[config.mk]
export PLATFORM = ihp-sg13g2
export DESIGN_NAME = event_debouncer
export DESIGN_NICKNAME = d
export VERILOG_FILES = /design/src/rtl/event_debouncer.sv
export SDC_FILE = /design/constraint.sdc
export NUM_CORES = 1
export LEC_CHECK = 0
export BUFFER_PORTS_ARGS = -buffer_cell sg13g2_buf_1
export CORE_AREA = 22 22 85 88
export CTS_CLUSTER_DIAMETER = 30
export DETAILED_ROUTE_END_ITERATION = 6
export DIE_AREA = 0 0 107 110
export PLACE_DENSITY = 0.47
export SKIP_CTS_REPAIR_TIMING = 1
export SYNTH_ARGS = -nofsm -noshare
export SYNTH_HDL_FRONTEND = slang
export SYNTH_SLANG_ARGS = --single-unit
[constraint.sdc]
create_clock -name clk -period 1.8 [get_ports clk]
set_input_delay 0.09 -clock clk [delete_from_list [all_inputs] [get_ports clk]]
set_output_delay 0.09 -clock clk [all_outputs]
set_load 0.03 [all_outputs]
[src/rtl/event_debouncer.sv]
// Event input conditioner: synchronizer, stability-counter debounce FSM and
// single-cycle pulse on the accepted edge selected by PULSE_ON_RISE.
module event_debouncer #(
  parameter int unsigned SYNC_STAGES     = 2,
  parameter int unsigned DEBOUNCE_CYCLES = 4,
  parameter int unsigned CNT_WIDTH       = 8,
  parameter bit          PULSE_ON_RISE   = 1'b1
) (
  input  logic clk,
  input  logic reset,
  input  logic in_raw,
  input  logic clear,
  output logic level,
  output logic pulse,
  output logic busy
);

  typedef enum logic [1:0] {
    STABLE_LO,
    WAIT_HI,
    STABLE_HI,
    WAIT_LO
  } state_t;

  localparam logic [CNT_WIDTH-1:0] CNT_LAST   = CNT_WIDTH'(DEBOUNCE_CYCLES - 1);
  localparam bit                   ACCEPT_NOW = (DEBOUNCE_CYCLES == 1);

  logic [SYNC_STAGES-1:0] sync;
  logic                   s;
  state_t                 state, state_n;
  logic [CNT_WIDTH-1:0]   cnt, cnt_n;
  logic                   level_n, pulse_n;

  always_ff @(posedge clk or negedge reset) begin
    if (!reset) sync <= '0;
    else        sync <= {sync[SYNC_STAGES-2:0], in_raw};
  end

  assign s = sync[SYNC_STAGES-1];

  always_ff @(posedge clk or negedge reset) begin
    if (!reset) begin
      state <= STABLE_LO;
      cnt   <= '0;
      level <= 1'b0;
      pulse <= 1'b0;
    end else begin
      state <= state_n;
      cnt   <= cnt_n;
      level <= level_n;
      pulse <= pulse_n;
    end
  end

  always_comb begin
    state_n = state;
    cnt_n   = cnt;
    level_n = level;
    pulse_n = 1'b0;
    // clear wins over a same-edge acceptance, suppressing its pulse
    if (clear) begin
      state_n = STABLE_LO;
      cnt_n   = '0;
      level_n = 1'b0;
    end else begin
      case (state)
        STABLE_LO: if (s) begin
          if (ACCEPT_NOW) begin
            state_n = STABLE_HI;
            level_n = 1'b1;
            pulse_n = PULSE_ON_RISE;
            cnt_n   = '0;
          end else begin
            state_n = WAIT_HI;
            cnt_n   = CNT_WIDTH'(1);
          end
        end
        WAIT_HI: begin
          if (!s) begin
            state_n = STABLE_LO;
            cnt_n   = '0;
          end else if (cnt == CNT_LAST) begin
            state_n = STABLE_HI;
            level_n = 1'b1;
            pulse_n = PULSE_ON_RISE;
            cnt_n   = '0;
          end else begin
            cnt_n = cnt + CNT_WIDTH'(1);
          end
        end
        STABLE_HI: if (!s) begin
          if (ACCEPT_NOW) begin
            state_n = STABLE_LO;
            level_n = 1'b0;
            pulse_n = ~PULSE_ON_RISE;
            cnt_n   = '0;
          end else begin
            state_n = WAIT_LO;
            cnt_n   = CNT_WIDTH'(1);
          end
        end
        WAIT_LO: begin
          if (s) begin
            state_n = STABLE_HI;
            cnt_n   = '0;
          end else if (cnt == CNT_LAST) begin
            state_n = STABLE_LO;
            level_n = 1'b0;
            pulse_n = ~PULSE_ON_RISE;
            cnt_n   = '0;
          end else begin
            cnt_n = cnt + CNT_WIDTH'(1);
          end
        end
        default: begin
          state_n = STABLE_LO;
          cnt_n   = '0;
        end
      endcase
    end
  end

  assign busy = (state == WAIT_HI) || (state == WAIT_LO);

endmodule

# Word-level counts from Yosys, hierarchy flattened
# Index checks and enable logic that the tools add are counted.
[totals]
reg_bits = 14
out_inout_bits = 3
word_cells = 49
[op_classes]
addsub = 1
n_eq_ne = 12
mux = 25
reduce_logical = 6
[ops]
columns = ["operator", "count"]
rows = [
  ["8-bit 2-to-1 mux", 6],
  ["8-bit case mux with 4 select lines", 1],
  ["3-bit != test (second input constant)", 6],
  ["2-bit 2-to-1 mux", 7],
  ["1-bit 2-to-1 mux", 9],
  ["8-bit by 1-bit adder with 8-bit output (second input constant)", 1],
  ["8-bit by 2-bit equality test with 1-bit output (second input constant)", 1],
  ["4-bit != test (second input constant)", 2],
  ["2-bit case mux with 4 select lines", 1],
  ["5-bit AND reduction", 1],
  ["2-bit equality test (second input constant)", 2],
  ["4-bit AND reduction", 1],
  ["3-bit nonzero test", 1],
  ["2-bit by 1-bit equality test with 1-bit output (second input constant)", 1],
  ["2-bit logical NOT", 1],
  ["1-bit case mux with 2 select lines", 1],
  ["2-bit AND reduction", 1],
  ["1-bit logical OR", 1],
]

# Logic depth before layout (Yosys ltp)
# Gate-level depths: netlist (run 1).
[logic_depth]
word_depth = 5
depth_mapped = 5
ltp_nobuf = 4

# Worst setup path before layout (run 1)
# OpenSTA, ideal clock, no wires.
[synth_timing]
path_type = "register to register"
from = "reg cnt[4]"
to = "reg level"
arrival_ns = 0.919
t_required_ns = 1.680
slack_ns = 0.760
stages_incl_launch_ff = 5
path_buffers = 0
synth_period_minus_slack_ns = 1.040
cell_sequence = "dfrbpq_1 > or4_1 > nor4_2 > mux2_1 > a21oi_2"
[synth_via]
elab_chain_len = 3
[synth_rtl]
columns = ["item", "line", "source"]
rows = [
  ["start: declaration", "31", "logic [CNT_WIDTH-1:0] cnt, cnt_n;"],
  ["start signal: assignment", "49", "cnt <= cnt_n;"],
  ["8-bit by 2-bit equality test with 1-bit output (*)", "82, 106", ""],
  ["3-bit != test (no source line)", "--", ""],
  ["5-bit AND reduction (no source line) (*)", "--", ""],
  ["end signal: assignment", "50", "level <= level_n;"],
  ["end: declaration", "13", "output logic level,"],
]
# Mark *: on every way between the ends. The rest lies on a longest branch, timed or not.
# A chain may end at the register's enable or synchronous reset.

# Worst setup path in the final report (run 1)
# Same ends and word-level chain as after synthesis.

==> summary.txt, run 1 <==
Outcome
  • Status: finished, final reports clean

Global routing
  • First-pass GRT wire length: 2.89 mm
  • Largest net degree at the start of global routing: 9
  • GRT Overall Usage: 2.37%
  • Vias in the first global route: 493
  • Total grt overflow: 0
  • Initial antenna violation count: 0

Cells and area
  • Nets: 89
  • Fraction of layout cells with a size suffix above 1: 6.02%
  • Area growth syn-to-layout: 6.98%
  • Antenna Diode Count: 0
  • Final Instance Area: 1340 um2

Timing
  • Clock Skews: 1.07 ps
  • Max-fanout violation count: 0
  • Final hold slack: 116 ps
  • Setup violators final: 0
  • Setup tns final: 0 ps
  • Worst slew pin tran: 439 ps
  • Crit path time final: 1140 ps
  • Fin worst setup slack: 661 ps
  • Final hold violations: 0
  • Rel. slew slack: 82.5%
  • Fin crit share: 63.3%
  • Max Freq: 878 MHz
  • RSZ-0062 raised after global routing: no
  • Slew Viols, Final: 0

Yosys
  • Area contributors post-synth: dfrbpq_1, a21oi_1, o21ai_1, nand2_1, inv_1
  • Syn Inst Count: 73
  • Yosys reg bits: 14
  • Mapped Nets: 77
  • Synth cell types: 21
  • Post-Synthesis Cell Area: 1250 um2
  • Synth top area share: 54.9%
  • Area leader, netlist: dfrbpq_1
  • Count leader, synth: dfrbpq_1
  • Synth warn: 1
  • Sequential share of the synthesized area: 54.9%
  • Main synth FF type: dfrbpq_1
  • Top cells by count, synth: dfrbpq_1, a21oi_1, inv_1, o21ai_1, nand2_1
  • Syn_area_per_cell: 17.1 um2

Routing
  • DR iter-0 viols: 10
  • DRC violation count after routing: 0
  • First-pass DRT Iterations: 2
  • Vias: 519
  • Mean routed wirelength per cell: 21.2 um
  • Routed Antenna Nets: 0
  • Drt via density: 6.25
  • Drt total wl: 1.76 mm

Hold path
  • Hold Crit Depth: 2
  • Worst hold start: clear
  • Hold Path Class: in2reg
  • WHS Endpoint: level

Floorplan
  • Row count: 17
  • Die Wd: 107 um
  • Die height: 110 um
  • Die footprint: 11800 um2
  • # IOs: 7
  • Starting Density: 30.9%
  • Core area: 4040 um2
  • TAP cells: 0

Power and ir drop
  • Comb pwr share: 4.8%
  • Sequential share of power: 78.5%
  • Peak VDD IR: 2.12 mV
  • Tot Pwr: 545 uW
  • Sw Ratio: 14.5%
  • PwrDens: 408 nW/um2
  • Net Switching: 79.1 uW
  • Total internal power: 466 uW
  • Clock power share: 16.7%
  • P_leak: 0.171 uW

Setup path
  • Crit Reg-Reg Startpoint: cnt[4]
  • Worst Setup SP: cnt[4]
  • Reg2reg setup slack: 660 ps
  • CP required: 1850 ps
  • FF-to-FF path depth: 4
  • Crit path DAT: 1190 ps
  • Cell chain of the critical path: or4_1 -> nor4_2 -> mux2_1 -> a21oi_2
  • Element type at the critical path end: flip-flop
  • Crit path kind: reg2reg
  • Startpoint types: flip-flop
  • Critical path's slowest cell: dfrbpq_1
  • Crit-path max FO: 8
  • Capturing point of the worst reg2reg path: level
  • Worst path top cell family by delay: simple AND/OR/NAND/NOR gates
  • CP peak stage delay: 250 ps
  • Crit path buf inv count: 0

Clocking
  • Root buffer cell: buf_2
  • TritonCTS buffer count: 3
  • H-tree depth: 1
  • CTS tree: built
  • Clock Latency Late Sink: 170 ps
  • Clk slew on worst S/H paths: 70 ps
  • Deepest clock path buffer count: 2
  • Clock sinks: 14

Job
  • # Max-Cap Violations: 0

Placement
  • Placement Setup Slack: 665 ps
  • Placed cell areas: 1290 um2
  • DP HPWL: 1.35 mm
  • Routability cong.: 0.470
  • Port bufs: 6
worst max path at each step:
stage                  end  slack, ps  depth (start not counted)
finish               level        660                          4
global placement    cnt[2]        700                          4
CTS                  level        650                          4
global route        cnt[4]        540                          5
detailed placement   level        670                          4
floorplan            level        760                          4
kinds of logic (layout without fill, tap and decap cells):
| group | after synthesis | count (layout) | share of synthesized area [%] |
|---|---|---|---|
| xor gates and xnor gates | 3 | 3 | 3.49 |
| buffers and inverters | 9 | 19 | 4.22 |
| DFF | 14 | 14 | 54.9 |
| muxes | 1 | 1 | 1.45 |
| AOI/OAI and AO/OA | 19 | 19 | 14.5 |
| and+or+nand+nor | 27 | 27 | 21.4 |
metrics by stage:
step	utilization, %	std cells
3_3_place_gp	32.0	79
5_1_grt	33.0	83
3_5_place_dp	32.0	79
6_report	33.0	83
4_1_cts	32.6	82
2_1_floorplan	-	73
cells in the final DEF (no fill, tap or decap), types with 2 or more instances in the layout:
cell | synthesis | layout
dfrbpq_1 | 14 | 14
a21oi_1 | 9 | 9
buf_1 | 2 | 8
inv_1 | 7 | 7
o21ai_1 | 7 | 7
nand2_1 | 6 | 6
nor3_1 | 4 | 4
nand2b_1 | 3 | 3
nand4_1 | 3 | 3
nor2_1 | 3 | 3
buf_2 | 0 | 3
or4_1 | 2 | 2
xnor2_1 | 2 | 2
nand3_1 | 2 | 2
a22oi_1 | 2 | 2
cell type report:
class                   instances  area [um2]
clock buffers                   3        27.2
flip-flops and latches         14         686
fillers                       272        2710
inverters                       7        38.1
repair buffers                  9        74.4
multi-input cells              50         510
sequential cells by signal (all words and copies together), names as in the netlist:
| signal | count |
|---|---|
| state | 2 |
| level | 1 |
| pulse | 1 |
| sync | 2 |
| cnt | 8 |
per-layer routing:
metal	part of all wire, %	wire [um]	global-route usage [%]
Metal5	0	0	0
Metal2	52	922	5.43
Metal4	0.23	4	0
Metal3	47	837	4.17
power by group through the flow:
stage	clock, uW	combinational [uW]	sequential [uW]
finish	91.1	26.1	428
global route	107	29.6	427
global placement	0	25.4	436
floorplan	0	11.6	439
CTS	98.0	25.5	427
detailed placement	0	25.6	436
No activity file was read; power rests on OpenSTA's default activity.
==> inputs of run 2 (changes only) <==
==> constraint.sdc (replaced) <==
create_clock -name clk -period 1.16 [get_ports clk]
set_input_delay 0.058 -clock clk [delete_from_list [all_inputs] [get_ports clk]]
set_output_delay 0.058 -clock clk [all_outputs]
set_load 0.03 [all_outputs]
==> run 2 against run 1 <==
Net effect:
- clock power grew 59%
- flip-flop and latch count is the same
- register-to-register slack lost 530 ps
- sequential share of layout area shrank 1.8 points
- first-iteration DRC count grew to 4.8 times the previous value
- critical path depth is the same
- clock-buffer cell count is the same
- non-clock buffer count grew 6
- via count grew 3.5%
- setup slack lost 530 ps
- global-route usage grew 0.15 points
- power grew 56%
==> summary.txt, run 2 (synthesized netlist as in run 1, its figures left out) <==
Setup path
  • Reg2reg setup slack: 140 ps (was 660 ps)
  • Critical path's slowest cell: or4_1 (was dfrbpq_1)
  • Worst path top cell family by delay: simple AND/OR/NAND/NOR gates (unchanged)
  • Crit Reg-Reg Startpoint: cnt[5] (was cnt[4])
  • CP required: 1220 ps (was 1850 ps)
  • Cell chain of the critical path: or4_1 -> nor4_2 -> mux2_1 -> a21oi_2 (unchanged)
  • FF-to-FF path depth: 4 (unchanged)
  • Capturing point of the worst reg2reg path: level (unchanged)
  • Startpoint types: flip-flop (unchanged)
  • CP peak stage delay: 240 ps (was 250 ps)
  • Crit path buf inv count: 0 (unchanged)
  • Crit path kind: reg2reg (unchanged)
  • Crit-path max FO: 5 (was 8)
  • Element type at the critical path end: flip-flop (unchanged)
  • Crit path DAT: 1080 ps (was 1190 ps)

Power and ir drop
  • Tot Pwr: 851 uW (was 545 uW)
  • Peak VDD IR: 2.75 mV (was 2.12 mV)
  • Total internal power: 724 uW (was 466 uW)
  • Sw Ratio: 14.9% (was 14.5%)
  • Clock power share: 17.0% (was 16.7%)
  • PwrDens: 616 nW/um2 (was 408 nW/um2)
  • Comb pwr share: 5.1% (was 4.8%)
  • P_leak: 0.168 uW (was 0.171 uW)
  • Net Switching: 127 uW (was 79.1 uW)
  • Sequential share of power: 77.9% (was 78.5%)

Cells and area
  • Nets: 95 (was 89)
  • Antenna Diode Count: 0 (unchanged)
  • Flip-flop and latch area: 686 um2 (unchanged)
  • Fraction of layout cells with a size suffix above 1: 7.87% (was 6.02%)
  • Commonest cells after routing, fill and taps aside: dfrbpq_1, buf_1, a21oi_1, inv_1, o21ai_1 (was dfrbpq_1, a21oi_1, buf_1, inv_1, o21ai_1)
  • Largest reg by FF count: cnt (unchanged)
  • Area growth syn-to-layout: 10.8% (was 6.98%)
  • Fillers: 275 (was 272)
  • Final Instance Area: 1380 um2 (was 1340 um2)
  • Non-Filler Instances: 89 (was 83)
  • Commonest non-fill, non-tap cell in the layout: dfrbpq_1 (unchanged)
  • Biggest regs: cnt (8), state (2), sync (2) (unchanged)
  • Area of the multi-input gates: 510 um2 (unchanged)
  • Max reg flops: 8 (unchanged)

Outcome
  • Status: finished, final reports clean (unchanged)

Routing
  • Drt total wl: 1.85 mm (was 1.76 mm)
  • Drt via density: 6.03 (was 6.25)
  • DRC violation count after routing: 0 (unchanged)
  • DR iter-0 viols: 48 (was 10)
  • Mean routed wirelength per cell: 20.8 um (was 21.2 um)
  • Routed Antenna Nets: 0 (unchanged)
  • Vias: 537 (was 519)
  • First-pass DRT Iterations: 4 (was 2)

Floorplan
  • Row count: 17 (unchanged)
  • # IOs: 7 (unchanged)
  • TAP cells: 0 (unchanged)
  • Die height: 110 um (unchanged)
  • Die Wd: 107 um (unchanged)
  • Die footprint: 11800 um2 (unchanged)
  • Core area: 4040 um2 (unchanged)
  • Starting Density: 30.9% (unchanged)

Job
  • # Max-Cap Violations: 0 (unchanged)

Clocking
  • Clock sinks: 14 (unchanged)
  • Clk slew on worst S/H paths: 80 ps (was 70 ps)
  • Clock Latency Late Sink: 170 ps (about the same)
  • H-tree depth: 1 (unchanged)
  • Root buffer cell: buf_2 (unchanged)
  • Deepest clock path buffer count: 2 (unchanged)
  • TritonCTS buffer count: 3 (unchanged)
  • CTS tree: built (unchanged)

Hold path
  • Hold Path Class: in2reg (unchanged)
  • Hold Crit Depth: 3 (was 2)
  • WHS Endpoint: level (unchanged)
  • Worst hold start: clear (unchanged)

Placement
  • Routability cong.: 0.470 (unchanged)
  • DP HPWL: 1.44 mm (was 1.35 mm)
  • Port bufs: 6 (unchanged)
  • Placed cell areas: 1340 um2 (was 1290 um2)
  • Placement Setup Slack: 159 ps (was 665 ps)
  • Cells after DPL: 85 (was 79)

Timing
  • Rel. slew slack: 92.6% (was 82.5%)
  • Worst slew pin tran: 185 ps (was 439 ps)
  • Max-fanout violation count: 0 (unchanged)
  • Clock Skews: 2.20 ps (was 1.07 ps)
  • Crit path time final: 1020 ps (was 1140 ps)
  • Max Freq: 976 MHz (was 878 MHz)
  • Final hold violations: 0 (unchanged)
  • Setup tns final: 0 ps (unchanged)
  • Fin crit share: 88.3% (was 63.3%)
  • Slew Viols, Final: 0 (unchanged)
  • Fin worst setup slack: 135 ps (was 661 ps)
  • Setup violators final: 0 (unchanged)
  • RSZ-0062 raised after global routing: no (unchanged)

Global routing
  • Largest net degree at the start of global routing: 9 (unchanged)
  • First-pass GRT wire length: 3.07 mm (was 2.89 mm)
  • Total grt overflow: 0 (unchanged)
  • Vias in the first global route: 509 (was 493)
  • GRT Overall Usage: 2.52% (was 2.37%)
  • Initial antenna violation count: 0 (unchanged)
## run 2: changes by cell type in the layout (fill, tap and decap cells not counted), sizes merged
cell  previous run  this run
buf             11        17
## run 2: through the flow
stage	hold slack [ps]	utilization, %
finish	154	34.2
floorplan	90.2	-
detailed placement	144	33.1
global placement	145	33.1
global route	173	34.2
CTS	-56.6	33.8
## run 2: metal layers
metal   GRT usage (%)  vias up  wire (um)
Metal4              0        0         24
Metal2           6.33      226       1010
Metal1              -      300          -
Metal5              0        -          0
Metal3           4.01       11        814
## run 2: final cells by class
| cell class | count | share of cell area, % |
|---|---|---|
| Multi-Input combinational cell | 50 | 36.9 |
| Timing Repair Buffer | 15 | 8.79 |
| Sequential cell | 14 | 49.6 |
| Clock buffer | 3 | 1.97 |
| Inverter | 7 | 2.76 |
## run 2: power groups by stage
stage / clock, uW / sequential, uW / combinational [uW]
4_1_cts: 154 / 662 / 42.7
3_5_place_dp: 0 / 677 / 42.9
5_1_grt: 173 / 661 / 48.8
3_3_place_gp: 0 / 677 / 42.6
6_report: 145 / 663 / 43.5
2_1_floorplan: 0 / 681 / 18.0
## run 2: worst max-delay path by stage
stage | from | end | slack (ps) | depth (start not counted)
global route | cnt[5] | pulse | 50 | 5
global placement | cnt[5] | level | 170 | 4
detailed placement | cnt[5] | level | 160 | 4
CTS | cnt[5] | level | 130 | 4
finish | cnt[5] | level | 140 | 4
floorplan | cnt[4] | level | 120 | 4
## run 2: worst reg2reg max path, stage by stage, from the launching register on
cell	delay, ps
dfrbpq_1	220
or4_1	240
nor4_2	180
mux2_1	210
a21oi_2	70
==> inputs of run 3 (changes only) <==
--- a/config.mk
+++ b/config.mk
@@ -5,12 +5,14 @@
 export SDC_FILE = /design/constraint.sdc
 export NUM_CORES = 1
 export LEC_CHECK = 0
+export ABC_AREA = 0
 export BUFFER_PORTS_ARGS = -buffer_cell sg13g2_buf_1
 export CORE_AREA = 22 22 85 88
 export CTS_CLUSTER_DIAMETER = 30
 export DETAILED_ROUTE_END_ITERATION = 6
 export DIE_AREA = 0 0 107 110
 export PLACE_DENSITY = 0.47
+export REMOVE_ABC_BUFFERS = 1
 export SKIP_CTS_REPAIR_TIMING = 1
 export SYNTH_ARGS = -nofsm -noshare
 export SYNTH_HDL_FRONTEND = slang
==> run 3 against run 2 <==
Net effect:
- sequential power about the same
- largest cell class unchanged
- die area unchanged
- clock power rose by 3%
- register-to-register slack lost 40 ps
- wire length rose by 7.2%
- sequential share of layout area increased by 0.065 points
- combinational power rose by 2%
- largest power group unchanged
==> summary.txt, run 3 (synthesized netlist as in run 1, its figures left out) <==
Hold path
  • Hold Path Class: in2reg (unchanged)
  • Hold Crit Depth: 3 (unchanged)
  • WHS Endpoint: level (unchanged)
  • Worst hold start: clear (unchanged)

Cells and area
  • Max reg flops: 8 (unchanged)
  • Commonest cells after routing, fill and taps aside: dfrbpq_1, buf_1, a21oi_1, inv_1, o21ai_1 (unchanged)
  • Flip-flop and latch area: 686 um2 (unchanged)
  • Nets: 95 (unchanged)
  • Area of the multi-input gates: 510 um2 (unchanged)
  • Biggest regs: cnt (8), state (2), sync (2) (unchanged)
  • Antenna Diode Count: 0 (unchanged)
  • Non-Filler Instances: 89 (unchanged)
  • Commonest non-fill, non-tap cell in the layout: dfrbpq_1 (unchanged)
  • Largest reg by FF count: cnt (unchanged)
  • Fillers: 272 (was 275)
  • Fraction of layout cells with a size suffix above 1: 6.74% (was 7.87%)
  • Area growth syn-to-layout: 10.6% (was 10.8%)

Clocking
  • CTS tree: built (unchanged)
  • Clock Latency Late Sink: 180 ps (was 170 ps)
  • Clock sinks: 14 (unchanged)
  • Root buffer cell: buf_2 (unchanged)
  • TritonCTS buffer count: 3 (unchanged)
  • Clk slew on worst S/H paths: 80 ps (about the same)
  • Deepest clock path buffer count: 2 (unchanged)
  • H-tree depth: 1 (unchanged)

Placement
  • DP HPWL: 1.52 mm (was 1.44 mm)
  • Cells after DPL: 85 (unchanged)
  • Routability cong.: 0.472 (was 0.470)
  • Port bufs: 6 (unchanged)

Setup path
  • Crit path kind: reg2reg (unchanged)
  • Element type at the critical path end: flip-flop (unchanged)
  • Capturing point of the worst reg2reg path: pulse (was level)
  • Startpoint types: flip-flop (unchanged)
  • CP peak stage delay: 240 ps (about the same)
  • Crit path buf inv count: 2 (was 0)
  • Cell chain of the critical path: or4_1 -> nor4_2 -> buf_1 -> inv_1 -> nor3_1 (was or4_1 -> nor4_2 -> mux2_1 -> a21oi_2)
  • FF-to-FF path depth: 5 (was 4)
  • Worst path top cell family by delay: simple AND/OR/NAND/NOR gates (unchanged)
  • Crit Reg-Reg Startpoint: cnt[5] (unchanged)
  • Crit-path max FO: 5 (unchanged)
  • Critical path's slowest cell: or4_1 (unchanged)
  • Reg2reg setup slack: 90 ps (was 140 ps)
  • Crit path DAT: 1110 ps (was 1080 ps)
  • CP required: 1210 ps (was 1220 ps)

Routing
  • Post-route Metal2 wirelength: 1.16 mm (was 1.01 mm)
  • Metal3 wire len: 811 um (was 814 um)
  • First-pass DRT Iterations: 3 (was 4)
  • Drt total wl: 1.99 mm (was 1.85 mm)
  • DR iter-0 viols: 14 (was 48)
  • Metal4 wire len: 16 um (was 24 um)
  • DRC violation count after routing: 0 (unchanged)
  • Mean routed wirelength per cell: 22.3 um (was 20.8 um)
  • Vias: 547 (was 537)
  • Drt via density: 6.15 (was 6.03)
  • Routed Antenna Nets: 0 (unchanged)

Timing
  • Setup violators final: 0 (unchanged)
  • Fin crit share: 91.9% (was 88.3%)
  • Rel. slew slack: 92.1% (was 92.6%)
  • Worst slew pin tran: 197 ps (was 185 ps)
  • RSZ-0062 raised after global routing: no (unchanged)
  • Setup tns final: 0 ps (unchanged)
  • Slew Viols, Final: 0 (unchanged)
  • Max Freq: 939 MHz (was 976 MHz)
  • Clock Skews: 1.56 ps (was 2.20 ps)
  • Final hold violations: 0 (unchanged)
  • Max-fanout violation count: 0 (unchanged)
  • Crit path time final: 1070 ps (was 1020 ps)

Global routing
  • Total grt overflow: 0 (unchanged)
  • First-pass GRT wire length: 3.30 mm (was 3.07 mm)
  • Largest net degree at the start of global routing: 9 (unchanged)
  • Vias in the first global route: 562 (was 509)
  • Initial antenna violation count: 0 (unchanged)
  • GRT Overall Usage: 2.59% (was 2.52%)

Power and ir drop
  • P_leak: 0.169 uW (was 0.168 uW)
  • Peak VDD IR: 3.76 mV (was 2.75 mV)
  • PwrDens: 620 nW/um2 (was 616 nW/um2)

Floorplan
  • Die footprint: 11800 um2 (unchanged)
  • Die Wd: 107 um (unchanged)
  • Starting Density: 30.9% (unchanged)
  • TAP cells: 0 (unchanged)
  • Die height: 110 um (unchanged)
  • # IOs: 7 (unchanged)
  • Core area: 4040 um2 (unchanged)
  • Row count: 17 (unchanged)

Outcome
  • Status: finished, final reports clean (unchanged)

Job
  • # Max-Cap Violations: 0 (unchanged)
[run 3: power by group]
group	internal [uW]	total, uW	switching (uW)
clock	52.3	149	97.1
sequential	655	662	7.38
combinational	16.4	44.3	27.9
total	724	856	132
[run 3: worst max path at each step]
stage | startpoint | endpoint | depth (start not counted)
detailed placement | cnt[5] | pulse | 5
floorplan | cnt[4] | level | 4
global placement | cnt[5] | level | 4
finish | cnt[5] | pulse | 5
CTS | cnt[5] | pulse | 5
global route | cnt[5] | pulse | 5
[run 3: worst min-delay path: stages]
cell and delay, ps:
buf_1 60, buf_1 140, a21oi_2 50
[run 3: per-layer routing]
layer	share of wire, %	track usage [%]
Metal2	58	6.94
Metal4	0.81	0
Metal5	0	0
Metal3	41	3.76
[run 3: metrics by stage]
stage	worst slack (ps)	power [uW]	hold slack, ps	utilization, %	area (um2)
finish	94.5	856	162	34.2	1380
global route	30.6	890	152	34.2	1380
CTS	102	862	-55.5	33.8	1360
detailed placement	133	720	142	33.1	1340
global placement	168	721	144	33.1	1340
floorplan	120	698	90.2	-	1230
[run 3: area by class of cell]
class                           instances  area share (%)
Timing Repair Buffer                   15            8.67
Clock buffer                            3            1.97
Inverter                                7            2.76
Sequential cell                        14            49.7
Multi-Input combinational cell         50            36.9
